`src/rtl/serial_sub4bit_pkg.sv`:
```
// Shared state encoding and default width for the bit-serial subtractor.
// The optional overflow flag is enabled by defining SERIAL_SUB_OVF_EN.
package serial_sub4bit_pkg;

    localparam int DEF_WIDTH = 4;

    typedef enum logic [1:0] {
        IDLE  = 2'd0,
        SHIFT = 2'd1,
        DONE  = 2'd2
    } state_t;

endpackage

```
`src/rtl/serial_sub4bit_full_adder.sv`:
```
// Single-bit full adder cell; the serial subtractor reuses it once per bit.
module full_adder (
    input  logic a,
    input  logic b,
    input  logic cin,
    output logic s,
    output logic cout
);

    assign s    = a ^ b ^ cin;
    assign cout = (a & b) | (cin & (a ^ b));

endmodule

```
`src/rtl/serial_sub4bit.sv`:
```
// Bit-serial A - B - Bin, LSB first, one bit per clock.
// Define SERIAL_SUB_OVF_EN to build the signed-overflow flag.
module serial_sub4bit
    import serial_sub4bit_pkg::*;
#(
    parameter int WIDTH = DEF_WIDTH
) (
    input  logic             clk,
    input  logic             rst_n,
    input  logic             start,
    input  logic [WIDTH-1:0] A,
    input  logic [WIDTH-1:0] B,
    input  logic             Bin,
    output logic [WIDTH-1:0] Diff,
    output logic             Bout,
    output logic             Ovf,
    output logic             busy,
    output logic             done
);

    localparam int CW = $clog2(WIDTH);

    state_t           state_q, state_d;
    logic [CW-1:0]    cnt_q, cnt_d;
    logic             carry_q, carry_d;
    logic [WIDTH-1:0] a_q, a_d;
    logic [WIDTH-1:0] b_q, b_d;
    logic [WIDTH-1:0] sum_q, sum_d;
    logic [WIDTH-1:0] diff_q, diff_d;
    logic             bout_q, bout_d;
    logic             fa_s, fa_cout;
    logic             last_bit;

    assign last_bit = (cnt_q == CW'(WIDTH - 1));

    // Subtraction as A + ~B + ~Bin through the one shared adder cell
    full_adder u_fa (
        .a    (a_q[cnt_q]),
        .b    (~b_q[cnt_q]),
        .cin  (carry_q),
        .s    (fa_s),
        .cout (fa_cout)
    );

    always_comb begin
        state_d = state_q;
        cnt_d   = cnt_q;
        carry_d = carry_q;
        a_d     = a_q;
        b_d     = b_q;
        sum_d   = sum_q;
        diff_d  = diff_q;
        bout_d  = bout_q;
        unique case (state_q)
            IDLE, DONE: begin
                if (start) begin
                    state_d = SHIFT;
                    cnt_d   = '0;
                    carry_d = ~Bin;
                    a_d     = A;
                    b_d     = B;
                end else if (state_q == DONE) begin
                    state_d = IDLE;
                end
            end
            SHIFT: begin
                carry_d = fa_cout;
                sum_d   = {fa_s, sum_q[WIDTH-1:1]};
                cnt_d   = cnt_q + 1'b1;
                if (last_bit) begin
                    state_d = DONE;
                    diff_d  = {fa_s, sum_q[WIDTH-1:1]};
                    bout_d  = ~fa_cout;
                end
            end
            default: state_d = IDLE;
        endcase
    end

    always_ff @(posedge clk) begin
        if (!rst_n) begin
            state_q <= IDLE;
            cnt_q   <= '0;
            carry_q <= 1'b0;
            a_q     <= '0;
            b_q     <= '0;
            sum_q   <= '0;
            diff_q  <= '0;
            bout_q  <= 1'b0;
        end else begin
            state_q <= state_d;
            cnt_q   <= cnt_d;
            carry_q <= carry_d;
            a_q     <= a_d;
            b_q     <= b_d;
            sum_q   <= sum_d;
            diff_q  <= diff_d;
            bout_q  <= bout_d;
        end
    end

`ifdef SERIAL_SUB_OVF_EN
    logic ovf_q;

    // Signed overflow is the carry into the MSB differing from the carry out
    always_ff @(posedge clk) begin
        if (!rst_n) begin
            ovf_q <= 1'b0;
        end else if (state_q == SHIFT && last_bit) begin
            ovf_q <= carry_q ^ fa_cout;
        end
    end

    assign Ovf = ovf_q;
`else
    assign Ovf = 1'b0;
`endif

    assign Diff = diff_q;
    assign Bout = bout_q;
    assign busy = (state_q == SHIFT);
    assign done = (state_q == DONE);

endmodule

```
`config.mk`:
```
export PLATFORM = ihp-sg13g2
export DESIGN_NAME = serial_sub4bit
export DESIGN_NICKNAME = d
export VERILOG_FILES = /design/src/rtl/serial_sub4bit_pkg.sv /design/src/rtl/serial_sub4bit_full_adder.sv /design/src/rtl/serial_sub4bit.sv
export SDC_FILE = /design/constraint.sdc
export NUM_CORES = 1
export LEC_CHECK = 0
export BUFFER_PORTS_ARGS = -buffer_cell sg13g2_buf_1
export CAP_MARGIN = 20
export CORE_AREA = 20 20 83 86
export CTS_CLUSTER_SIZE = 7
export DETAILED_ROUTE_END_ITERATION = 10
export DIE_AREA = 0 0 103 106
export PLACE_DENSITY = 0.74
export REMOVE_ABC_BUFFERS = 1
export SETUP_SLACK_MARGIN = 0.2
export SYNTH_ARGS = -nofsm -noshare
export SYNTH_HDL_FRONTEND = slang
export SYNTH_SLANG_ARGS = --single-unit
```
`constraint.sdc`:
```
create_clock -name clk -period 1.15 [get_ports clk]
set_clock_uncertainty 0.15 [all_clocks]
set_input_delay 0.0575 -clock clk [delete_from_list [all_inputs] [get_ports clk]]
set_output_delay 0.0575 -clock clk [all_outputs]
set_load 0.01 [all_outputs]
```
Word level (Yosys, flattened, before mapping):

Cells that the tools add are included.

* bitwise logic cells: 8
* order comparisons: 1
* add/subtract/negate cells: 1
* equal/unequal tests: 6
* reductions and logical operators: 7
* multiplexer cells: 12

Operators with widths (number)
* 2-bit two-way mux: 4
* 2-bit one-hot mux with 2 select lines: 2
* 2-bit AND reduction: 4
* 1-bit binary-select mux with 2-bit select: 2
* 2-bit equality test, second input constant: 2
* 2-bit by 3-bit less-than comparator with 1-bit output, second input constant: 1
* 1-bit two-way mux: 3
* 3-bit inequality test, second input constant: 1
* 1-bit inverter: 3
* 2-bit by 1-bit adder with 2-bit output, second input constant: 1
* 1-bit AND: 2
* 2-bit by 1-bit equality test with 1-bit output, second input constant: 1
* 2-bit logical NOT: 1
* 2-bit by 1-bit inequality test with 1-bit output, second input constant: 1
* 2-bit inequality test, second input constant: 1
* 1-bit one-hot mux with 2 select lines: 1
* 2-bit nonzero test: 1
* 2-bit OR reduction: 1
* 1-bit bitwise XOR: 2
* 1-bit OR: 1

* output and inout bits: 8
* register bits: 22
* bits of input ports: 12
* logic and storage cells: 43

Depth between registers and ports, before layout:

Gate-level depths: netlist (run 1).

* depth in word-level cells: 7
* mapped depth: 5
* mapped depth without buffers: 4

Cells and area by module:

Synthesis (run 1) repeated with hierarchy kept, for this count alone.

* cells, all modules: 110
* area, all modules: 1945.0 um^2

By module, submodules not included
* serial_sub4bit: instances 1, sequential area each 1028.8 um^2, area an instance 1892.4 um^2, cells an instance 105
* full_adder: instances 1, sequential area each 0.0 um^2, area an instance 52.6 um^2, cells an instance 5

Least setup slack after synthesis (run 1):

No wires, ideal clock.

* path kind: register to register
* start: register cnt_q[0]
* end: register diff_q[3] (netlist: Diff[3])
* arrival: 0.774 ns
* buffers on the path: 1
* stages on the path, launching flop included: 6
* path slack: 0.103 ns
* clock period less this slack: 1.047 ns
* cells stage by stage: dfrbpq_1 buf_8 mux4_1 xnor2_1 xnor2_1 a21oi_1

* word-level cells in the longest chain between the ends: 5
* elaborated cells on any way between the ends: 9
* those cells by class: 1 x eq/ne; 4 x mux; 3 x bitwise; 1 x reduce/logical

RTL lines
* start: declaration: RTL line serial_sub4bit.sv:24 `logic [CW-1:0] cnt_q, cnt_d;`
* start signal: assignment: RTL line serial_sub4bit.sv:92 `cnt_q <= cnt_d;`
* 1-bit binary-select mux with 2-bit select: RTL line serial_sub4bit.sv:39 `.b (~b_q[cnt_q]),`
* 1-bit two-way mux (not written as such): RTL line serial_sub4bit.sv:39
* 1-bit inverter: RTL line serial_sub4bit.sv:39
* 1-bit bitwise XOR (2 in series): RTL line serial_sub4bit_full_adder.sv:10 `assign s = a ^ b ^ cin;`
* end signal: assignment: RTL line serial_sub4bit.sv:97 `diff_q <= diff_d;`
* end: declaration: RTL line serial_sub4bit.sv:29 `logic [WIDTH-1:0] diff_q, diff_d;`

Several ways; a longest one is shown, not always the timed one. The select of a mux whose other input is x is not followed.
A chain may end at the register's enable or synchronous reset.

Worst setup path after layout (run 1):

* start: register cnt_q[0]
* end: register sum_q[3]

* word-level cells in the longest chain between the ends: 5
* elaborated cells on any way between the ends: 7
* those cells by class: 4 x mux; 3 x bitwise

RTL lines
* 1-bit binary-select mux with 2-bit select: RTL line serial_sub4bit.sv:39
* 1-bit two-way mux (not written as such): RTL line serial_sub4bit.sv:39
* 1-bit inverter: RTL line serial_sub4bit.sv:39
* 1-bit bitwise XOR (*) (2 in series): RTL line serial_sub4bit_full_adder.sv:10
* end signal: assignment: RTL line serial_sub4bit.sv:96 `sum_q <= sum_d;`
* end: declaration: RTL line serial_sub4bit.sv:28 `logic [WIDTH-1:0] sum_q, sum_d;`

Every way passes the cells marked *; elsewhere a longest branch is shown, timed or not. The select of a mux whose other input is x is not followed.

==> run_results.csv, run 1 <==
group,metric,value,unit
routing,wl_per_cell,19.81,µm
die,die_h,106,µm
yosys,synth_cell_types,22,
yosys,ys_seq_elements,21,
timing,fmax,889.9,MHz
worst_setup_path,path_class,"flip-flop to flip-flop",
worst_setup_path,worstSetupStartpointType,"flip-flop",
global_routing,grt_pass1_wl,5486,µm
finish,layout.nets,187,
yosys,synthXorXnorAreaFrac,2.339,%
global_routing,gr-usage-metal4,0.2759,%
yosys,synthTopCellsByCount,"dfrbpq_1 (21), a21oi_1 (19), nand2_1 (16)",
cts,cts.sinks,21,
global_routing,grt.busiest_layer,"Metal2",
cts,cts_buffers,5,
pwr,finalPower,1.485,mW
routing,initialDrtViolationCount,67,
yosys,synth_ff_type,"dfrbpq_1",
timing,finalHoldViolations,0,
placed_design,gp_congestion,0.4835,
finish,final_cells,176,
die,core.rowCount,16,
finish,nFillCells,185,
yosys,yosysTopAreaCell,"dfrbpq_1",
min_path,min_delay_path_depth,4,
global_routing,overflow,0,
yosys,yosys_warnings,1,
die,taps,0,
finish,num_antenna_cells,0,
timing,fin_crit,1.124,ns
timing,drv_fanout,0,
global_routing,grt_pass1_vias,898,
outcome,outcome,"finished, final reports clean",
yosys,synth_area_leaders,"dfrbpq_1 (55%), a21oi_1 (9.3%), nand2_1 (6.2%)",
die,die_area,10920,µm²
yosys,avgSynthCellArea,17.40,µm²
yosys,seq_area_frac_synth,55.26,%
die,initial_core_util,49.33,%
yosys,syn_area,1862,µm²
cts,root_buffer,"buf_2",
die,boundaryPins,20,
cts,clkLatencyLatePin,0.20,ns
worst_setup_path,rr_worst_depth,4,
yosys,synth_comb_area_leader,"simple AND/OR/NAND/NOR gates",
routing,vias,884,
run,maxCapViolations,0,
global_routing,antenna_found_initial,0,
pwr,peakVddDrop,4882,µV
cts,cts.clk_slew.worst_paths,0.07,ns
die,core,3774,µm²
worst_setup_path,critPathRequiredTime,1.07,ns
timing,setup-tns-final,0,ns
placed_design,portBuffers,18,
finish,syn_to_final_growth,37.04,%
global_routing,grtUsagemetal2,12.87,%
routing,dr.pass1.iters,4,
min_path,min_from,"rst_n",
timing,setup_viol,0,
routing,drc,0,
pwr,p_leak,91.10,nW
yosys,synth_simple_gate_area_share,18.13,%
min_path,holdCritPathClass,"primary input to flip-flop",
cts,cts-htree-levels,2,
timing,worst_pin_slew,0.1480,ns
yosys,synth_compound_area_share,15.30,%
cts,cts_tree,"built",
worst_setup_path,cp_max_fo,3,
worst_setup_path,r2r-start,"cnt_q[0]",
worst_setup_path,arrival,1.04,ns
placed_design,dp.cells,148,
yosys,syn-instance-count,107,
worst_setup_path,cp-startpoint,"cnt_q[0]",
global_routing,grt_max_degree,9,
pwr,power_density,582.0,nW/µm²
timing,final_max_slew_viol_count,0,
placed_design,hpwlAfterDp,2359,µm
finish,design_area,2551,µm²
placed_design,placed_area,2141,µm²
routing,wl,3486,µm
routing,drtAntennaViolNets,0,
worst_setup_path,end_kind,"flip-flop",
yosys,yosys.area.top_type_share,55.26,%
routing,via_per_inst,5.023,
die,die_x,103,µm
timing,rsz0062_at_grt,"yes",
global_routing,grt_use_metal3,6.517,%
global_routing,grtUsageTotal,4.662,%
yosys,synth.most_common_cell,"dfrbpq_1",
timing,period_share,97.71,%
yosys,synthMuxAreaShare,4.094,%
timing,relSlewSlack,94.10,%
finish,drive_gt1_share,14.20,%
cts,clockBufferDepth,2,
kinds of logic (layout without fill, tap and decap cells):
family	after synthesis	in the layout
simple gates	40	40
xor+xnor	3	3
flops	21	21
buf+inv	9	58
mux	2	2
other cells	2	22
compound gates	30	30
cell usage in the layout (no fill, tap or decap):
cell and instances:
dfrbpq_1 18, nor2b_2 3, nor2b_1 1, a221oi_1 1, o21ai_1 8, nand2b_2 1
xnor2_1 3, dlygate4sd3_1 11, inv_1 6, buf_2 11, tiehi 21, nand3b_1 1
buf_8 4, a21oi_1 19, nor2_1 3, nor2_2 1, nand2b_1 9, nand2_1 15
dfrbpq_2 3, a21o_1 2, and2_1 2, nand2_2 1, nor3_1 3, tielo 1
buf_1 25, mux4_1 2, inv_4 1
power by group:
part,internal (mW),switching [mW]
clock network,0.0949,0.165
registers,1.02,0.0177
logic,0.106,0.0800
total,1.22,0.263
cell type report:
type | instances | area (µm²) | area share (%)
repair buffers | 46 | 509.8 | 19.99
multi-input cells | 75 | 758.4 | 29.73
clock inverters | 3 | 16.33 | 0.6401
clock buffers | 5 | 45.36 | 1.778
tie cells | 22 | 159.7 | 6.259
inverters | 4 | 27.22 | 1.067
flip-flops and latches | 21 | 1034 | 40.54
stage by stage:
step / hold slack (ns) / util [%] / worst slack (ns)
after floorplan: -0.005962 / - / 0.06993
after global placement: 0.07284 / 56.73 / 0.07844
after detailed placement: 0.07986 / 56.73 / 0.05907
after CTS: -0.002703 / 64.52 / 0.06467
after global routing: 0.03434 / 67.60 / -0.01768
final: 0.03266 / 67.60 / 0.02628
registers in the layout (all words and copies together) (netlist names):
| signal | flops |
|---|---|
| Bout | 1 |
| Diff | 4 |
| a_q | 4 |
| b_q | 4 |
| carry_q | 1 |
| cnt_q | 2 |
| state_q | 2 |
| sum_q | 3 |
worst paths after layout:
| kind | end | slack (ns) |
|---|---|---|
| hold reg to reg | Diff[0] | 0.16 |
| hold / removal | cnt_q[1] | 0.03 |
| setup / recovery | sum_q[3] | 0.03 |
| setup reg to reg | sum_q[3] | 0.03 |
repair_timing:
item,4_1_cts,5_1_grt
setup buffers,6,3
hold endpoints to repair,13,0
pin swaps,3,4
setup endpoints to repair,20,22
resized for setup,4,18
hold buffers,11,0
metal layers:
metal | share of wire (%) | wire length, µm | up-vias
Metal4 | 2.1 | 73 | 0
Metal3 | 39 | 1370 | 20
Metal1 | - | - | 489
Metal2 | 59 | 2043 | 375
Metal5 | 0 | 0 | -
critical path, stage by stage, from the launching register on:
cell and delay (ns):
dfrbpq_2 0.23, mux4_1 0.26, xnor2_1 0.13, xnor2_1 0.13, a21oi_1 0.09
Power figures use the tool's default switching activity.
==> inputs of run 2 (changes only) <==
--- a/config.mk
+++ b/config.mk
@@ -5,13 +5,14 @@
 export SDC_FILE = /design/constraint.sdc
 export NUM_CORES = 1
 export LEC_CHECK = 0
+export ABC_AREA = 1
 export BUFFER_PORTS_ARGS = -buffer_cell sg13g2_buf_1
 export CAP_MARGIN = 20
 export CORE_AREA = 20 20 83 86
 export CTS_CLUSTER_SIZE = 7
 export DETAILED_ROUTE_END_ITERATION = 10
 export DIE_AREA = 0 0 103 106
-export PLACE_DENSITY = 0.74
+export PLACE_DENSITY = 0.8
 export REMOVE_ABC_BUFFERS = 1
 export SETUP_SLACK_MARGIN = 0.2
 export SYNTH_ARGS = -nofsm -noshare
==> run 2 against run 1 <==
  * Register-to-register slack is essentially flat
  * Via count grew 28%
  * Sequential power hardly changed
  * Wire length grew 40%
  * Sequential share of layout area is 5.9 points lower
  * Fmax fell by 1.2%
  * Die area did not move
  * Utilization grew 11 points
  * Clock-buffer cell count unchanged
  * Global-route usage up 0.75 points
  * Design area up 17%
  * Combinational power up 67%
  * Critical path type unchanged
  * Critical endpoint is now carry_q
  * Largest power group unchanged
==> run_results.csv, run 2 <==
group,metric,value,unit
finish,final_cells,208,
die,initial_core_util,55.38,%
timing,fin_crit,1.137,ns
routing,wl,4896,µm
yosys,synth_ff_type,"dfrbpq_1",
yosys,avgSynthCellArea,15.48,µm²
timing,fmax,879.5,MHz
global_routing,overflow,0,
cts,cts_tree,"built",
timing,setup_viol,0,
min_path,holdCritPathClass,"primary input to flip-flop",
pwr,p_leak,80.58,nW
worst_setup_path,cp_max_fo,8,
placed_design,placed_area,2380,µm²
yosys,synth_cell_types,24,
worst_setup_path,arrival,1.09,ns
yosys,synthTopCellsByCount,"dfrbpq_1 (21), inv_1 (19), o21ai_1 (15)",
pwr,finalPower,1.633,mW
routing,dr.pass1.iters,4,
global_routing,grtUsageTotal,5.414,%
cts,cts.sinks,21,
routing,wl_metal4,241,µm
die,die_x,103,µm
pwr,peakVddDrop,8317,µV
cts,clockBufferDepth,2,
yosys,yosysTopAreaCell,"dfrbpq_1",
outcome,outcome,"finished, final reports clean",
routing,vias,1130,
routing,drc,0,
timing,drv_fanout,0,
worst_setup_path,crit_slowest_cell,"dfrbpq_2",
run,maxCapViolations,0,
finish,drive_gt1_share,27.40,%
placed_design,hpwlAfterDp,2769,µm
die,core.rowCount,16,
finish,mostFrequentLayoutCell,"buf_1",
yosys,seq_area_frac_synth,49.22,%
cts,root_buffer,"buf_2",
finish,layout.nets,219,
finish,design_area,2981,µm²
timing,final_max_slew_viol_count,0,
timing,setup-tns-final,0,ns
global_routing,antenna_found_initial,0,
finish,syn_to_final_growth,42.62,%
die,die_h,106,µm
routing,initialDrtViolationCount,75,
timing,period_share,98.87,%
routing,wirelength_metal2,2807,µm
global_routing,grt_pass1_vias,1024,
worst_setup_path,crit_chain,"buf_8 > nand3_1 > nand2_2 > nor2_2 > buf_1 > nor2_2 > a21oi_2 > nor2b_2 > nor2b_2 > nor2b_2",
finish,num_antenna_cells,0,
pwr,power_density,547.8,nW/µm²
yosys,syn-instance-count,135,
yosys,yosys_warnings,1,
finish,nFillCells,138,
cts,clkLatencyLatePin,0.21,ns
global_routing,grt_pass1_wl,6422,µm
finish,final_util,78.99,%
finish,multi_input_comb_area,851.0,µm²
yosys,synth.most_common_cell,"dfrbpq_1",
cts,cts_buffers,5,
routing,wl_metal3,1847,µm
global_routing,grt_max_degree,9,
yosys,synth_area_leaders,"dfrbpq_1 (49%), o21ai_1 (6.5%), a21oi_1 (6.1%)",
timing,finalHoldViolations,0,
worst_setup_path,path_class,"flip-flop to flip-flop",
timing,worst_pin_slew,0.1922,ns
die,boundaryPins,20,
worst_setup_path,max_stage_delay,0.22,ns
finish,seqCellArea,1032,µm²
worst_setup_path,crit_top_cell,"nor2b_2",
die,die_area,10920,µm²
routing,drtAntennaViolNets,0,
yosys,ys_seq_elements,21,
placed_design,portBuffers,18,
yosys,yosys.area.top_type_share,49.22,%
die,core,3774,µm²
placed_design,dp.cells,176,
cts,cts-htree-levels,2,
routing,wl_per_cell,23.54,µm
worst_setup_path,end_kind,"flip-flop",
placed_design,gp_congestion,0.4908,
timing,relSlewSlack,92.34,%
die,taps,0,
yosys,syn_area,2090,µm²
worst_setup_path,critPathRequiredTime,1.10,ns
worst_setup_path,worstSetupStartpointType,"flip-flop",
cts,cts.clk_slew.worst_paths,0.07,ns
timing,rsz0062_at_grt,"yes",
finish,final_cell_mix,"buf_1 (29), tiehi (21), dfrbpq_1 (19), inv_1 (19), o21ai_1 (15)",
routing,via_per_inst,5.433,
-- run 2: cell types whose count changed in the layout (fill, tap and decap cells not counted), sizes merged, moves of 3 or more --
| cell | delta |
|---|---|
| nand2b | -8 |
| xnor2 | -3 |
| nand3 | +5 |
| buf | +8 |
| nor2 | +17 |
| o21ai | +7 |
| inv | +16 |
-- run 2: stage by stage --
step	setup WS [ns]	hold slack, ns
CTS	0.03421	-0.03854
global placement	0.04655	0.1096
detailed placement	0.008116	0.1163
global route	-0.06677	0.03141
floorplan	0.05300	-0.005425
finish	0.01298	0.02513
-- run 2: per-layer routing --
metal	track usage (%)	part of all wire, %	vias up
Metal1	-	-	563
Metal2	16.60	57	533
Metal3	6.616	38	34
Metal4	0	4.9	0
Metal5	0	0	-
-- run 2: critical path, delay by kind of cell (launching register included) --
kind                   cells  cell delay (ns)
AOI/OAI and AO/OA          1             0.08
and+or+nand+nor            7             0.41
buffers and inverters      2             0.19
DFF                        1             0.22
-- run 2: logic make-up after synthesis --
group	synth area share (%)
buffers and inverters	10.94
other	0.6945
DFF	49.22
and+or+nand+nor	23.96
AOI/OAI and AO/OA	15.19
-- run 2: area by class of cell --
class / count / share of cell area [%]
sequential: 21 / 34.63
multi-input combinational: 85 / 28.55
timing repair buffer: 52 / 25.02
tie: 22 / 5.356
inverter: 20 / 4.382
clock buffer: 5 / 1.522
clock inverter: 3 / 0.5478
-- run 2: what timing repair did --
| item | in CTS | in global routing |
|---|---|---|
| setup endpoints to repair | 15 | 21 |
| hold buffers | 9 | 0 |
| pin swaps | 7 | 10 |
| setup buffers | 12 | 3 |
| resized for setup | 17 | 19 |
| endpoints found under the hold margin | 13 | 0 |
-- run 2: worst paths after layout --
path              cells past startpoint  startpoint  slack (ns)  endpoint
setup / recovery                     10    cnt_q[1]        0.01   carry_q
hold / removal                        5         Bin        0.03   carry_q
setup reg to reg                     10    cnt_q[1]        0.01   carry_q
hold reg to reg                       2      b_q[2]        0.17    b_q[2]
-- run 2: power by group --
group | total, mW | switching [mW] | internal [mW]
Combinational | 0.311 | 0.153 | 0.158
Clock | 0.270 | 0.175 | 0.0951
Sequential | 1.05 | 0.0212 | 1.03
==> inputs of run 3 (changes only) <==
--- a/config.mk
+++ b/config.mk
@@ -9,9 +9,11 @@
 export BUFFER_PORTS_ARGS = -buffer_cell sg13g2_buf_1
 export CAP_MARGIN = 20
 export CORE_AREA = 20 20 83 86
+export CTS_BUF_LIST = sg13g2_buf_4 sg13g2_buf_8 sg13g2_buf_16
 export CTS_CLUSTER_SIZE = 7
 export DETAILED_ROUTE_END_ITERATION = 10
 export DIE_AREA = 0 0 103 106
+export MAX_ROUTING_LAYER = Metal4
 export PLACE_DENSITY = 0.8
 export REMOVE_ABC_BUFFERS = 1
 export SETUP_SLACK_MARGIN = 0.2
==> run 3 against run 2 <==
  * The run now ends with negative hold slack unresolved
  * Via count shrank 10%
  * Design area decreased by 5.0%
  * Power increased by 0.98%
  * Register-to-register slack about the same
  * Utilization fell by 3.9 points
  * Fmax rose by 0.83%
  * Non-clock buffer count is 5 lower
  * Sequential cell count unchanged
  * First-iteration DRC count down 31%
  * Highest routed layer unchanged
==> run_results.csv, run 3 (synthesis results as in run 2) <==
group,metric,value,unit
pwr,power_density,582.2,nW/µm²
placed_design,hpwlAfterDp,2769,µm
worst_setup_path,arrival,1.06,ns
routing,wl,3889,µm
global_routing,grtUsageTotal,7.214,%
min_path,hold_end,"b_q[1]",
worst_setup_path,r2r_slack,0.02,ns
placed_design,gp_congestion,0.6061,
global_routing,antenna_found_initial,0,
die,initial_core_util,55.38,%
timing,fin_crit,1.128,ns
routing,wl_metal3,1505,µm
finish,syn_to_final_growth,35.50,%
routing,initialDrtViolationCount,52,
global_routing,overflow,0,
die,die_area,10920,µm²
worst_setup_path,crit_chain,"buf_8 > inv_8 > nand3_1 > nand2_2 > nor2_2 > buf_1 > nor2_2 > a21oi_2 > nor2b_2 > nor2b_2 > nor2b_2",
timing,worst_pin_slew,0.1744,ns
cts,cts_tree,"built",
worst_setup_path,end_kind,"flip-flop",
routing,via_per_inst,5.005,
pwr,p_leak,80.28,nW
worst_setup_path,timing.rr.end,"carry_q",
finish,seqCellArea,1032,µm²
routing,drtAntennaViolNets,0,
finish,final_cells,203,
worst_setup_path,rr_worst_depth,11,
die,core,3774,µm²
finish,drive_gt1_share,25.12,%
timing,fmax,886.8,MHz
finish,multi_input_comb_area,840.1,µm²
placed_design,portBuffers,18,
run,maxCapViolations,0,
pwr,switchingPower,0.3219,mW
timing,drv_fanout,0,
die,taps,0,
pwr,peakVddDrop,5023,µV
pwr,seqPwrFrac,64.0,%
finish,design_area,2832,µm²
cts,cts_hold_buf,9,
routing,drc,0,
cts,cts.clk_slew.worst_paths,0.04,ns
min_path,min_delay_path_depth,3,
global_routing,grt_max_degree,9,
worst_setup_path,critPathRequiredTime,1.08,ns
finish,final_cell_mix,"buf_1 (28), tiehi (21), dfrbpq_1 (19), inv_1 (19), o21ai_1 (15)",
outcome,violations,"negative hold slack",
timing,relSlewSlack,93.04,%
cts,clockBufferDepth,2,
worst_setup_path,r2r-start,"cnt_q[0]",
die,die_h,106,µm
cts,clkLatencyLatePin,0.19,ns
worst_setup_path,max_stage_delay,0.19,ns
pwr,p_int,1.327,mW
routing,wl_per_cell,19.16,µm
min_path,holdCritPathClass,"primary input to flip-flop",
die,die_x,103,µm
min_path,min_from,"start",
die,core.rowCount,16,
finish,final_util,75.05,%
finish,num_antenna_cells,0,
cts,cts.sinks,21,
timing,finalHoldViolations,2,
timing,setup-tns-final,0,ns
finish,nFillCells,173,
global_routing,grt_pass1_vias,999,
placed_design,pre_cts_ws,0.008116,ns
pwr,comb_power_share,15.6,%
pwr,p_clk_share,20.4,%
worst_setup_path,worstSetupStartpointType,"flip-flop",
pwr,finalPower,1.649,mW
timing,period_share,98.06,%
pwr,p_sw_share,19.52,%
worst_setup_path,cp-startpoint,"cnt_q[0]",
worst_setup_path,crit_top_cell,"nor2b_2",
outcome,outcome,"finished with violations",
timing,final_max_slew_viol_count,0,
placed_design,placed_area,2380,µm²
placed_design,dp.cells,176,
cts,root_buffer,"buf_4",
routing,vias,1016,
global_routing,grt_pass1_wl,6098,µm
timing,setup_viol,0,
timing,hold_ws,-0.04358,ns
finish,mostFrequentLayoutCell,"buf_1",
worst_setup_path,cp_max_fo,7,
routing,dr.pass1.iters,4,
timing,setup_ws,0.02232,ns
cts,cts_buffers,5,
cts,cts-htree-levels,2,
routing,wirelength_metal2,2254,µm
routing,wl_metal4,130,µm
finish,layout.nets,214,
worst_setup_path,path_class,"flip-flop to flip-flop",
timing,rsz0062_at_grt,"yes",
die,boundaryPins,20,
worst_setup_path,crit_slowest_cell,"dfrbpq_1",
run 3: changes by cell type in the layout (fill, tap and decap cells not counted), sizes merged:
cell and change:
buf -5
run 3: worst max path at each step:
stage          cells past startpoint        to  slack, ns
2_1_floorplan                      9   carry_q       0.05
3_3_place_gp                       9  sum_q[3]       0.05
3_5_place_dp                       9  sum_q[3]      0.008
4_1_cts                            9  sum_q[3]       0.03
5_1_grt                           11   carry_q      -0.07
6_report                          11   carry_q       0.02
run 3: repair_timing:
action	4_1_cts	5_1_grt
endpoints found under the setup margin	15	16
pin swaps	4	6
gates resized for setup	12	11
setup buffers	5	5
hold endpoints to repair	13	2
run 3: worst max-delay path, delay by kind of cell (launching register included):
| family | cells | cell delay (ns) |
|---|---|---|
| and+or+nand+nor | 7 | 0.36 |
| buffers and inverters | 3 | 0.22 |
| DFF | 1 | 0.19 |
| AOI/OAI and AO/OA | 1 | 0.08 |
run 3: final cells by class:
| type | count | area share, % |
|---|---|---|
| Sequential cell | 21 | 36.45 |
| Timing Repair Buffer | 47 | 20.37 |
| Clock buffer | 5 | 2.562 |
| Clock inverter | 3 | 0.5766 |
| Multi-Input combinational cell | 85 | 29.66 |
| Tie cell | 22 | 5.637 |
| Inverter | 20 | 4.741 |
run 3: routing by layer:
metal   global-route usage, %  part of all wire [%]
Metal2                  15.26                    58
Metal3                  6.616                    39
Metal4                      0                   3.3
Metal5                      -                     0
run 3: power by group through the flow:
stage / sequential [mW] / combinational [mW] / clock [mW]
5_1_grt: 1.06 / 0.284 / 0.369
3_3_place_gp: 1.06 / 0.185 / 0
2_1_floorplan: 1.07 / 0.129 / 0
3_5_place_dp: 1.07 / 0.191 / 0
4_1_cts: 1.06 / 0.237 / 0.343
6_report: 1.06 / 0.257 / 0.336
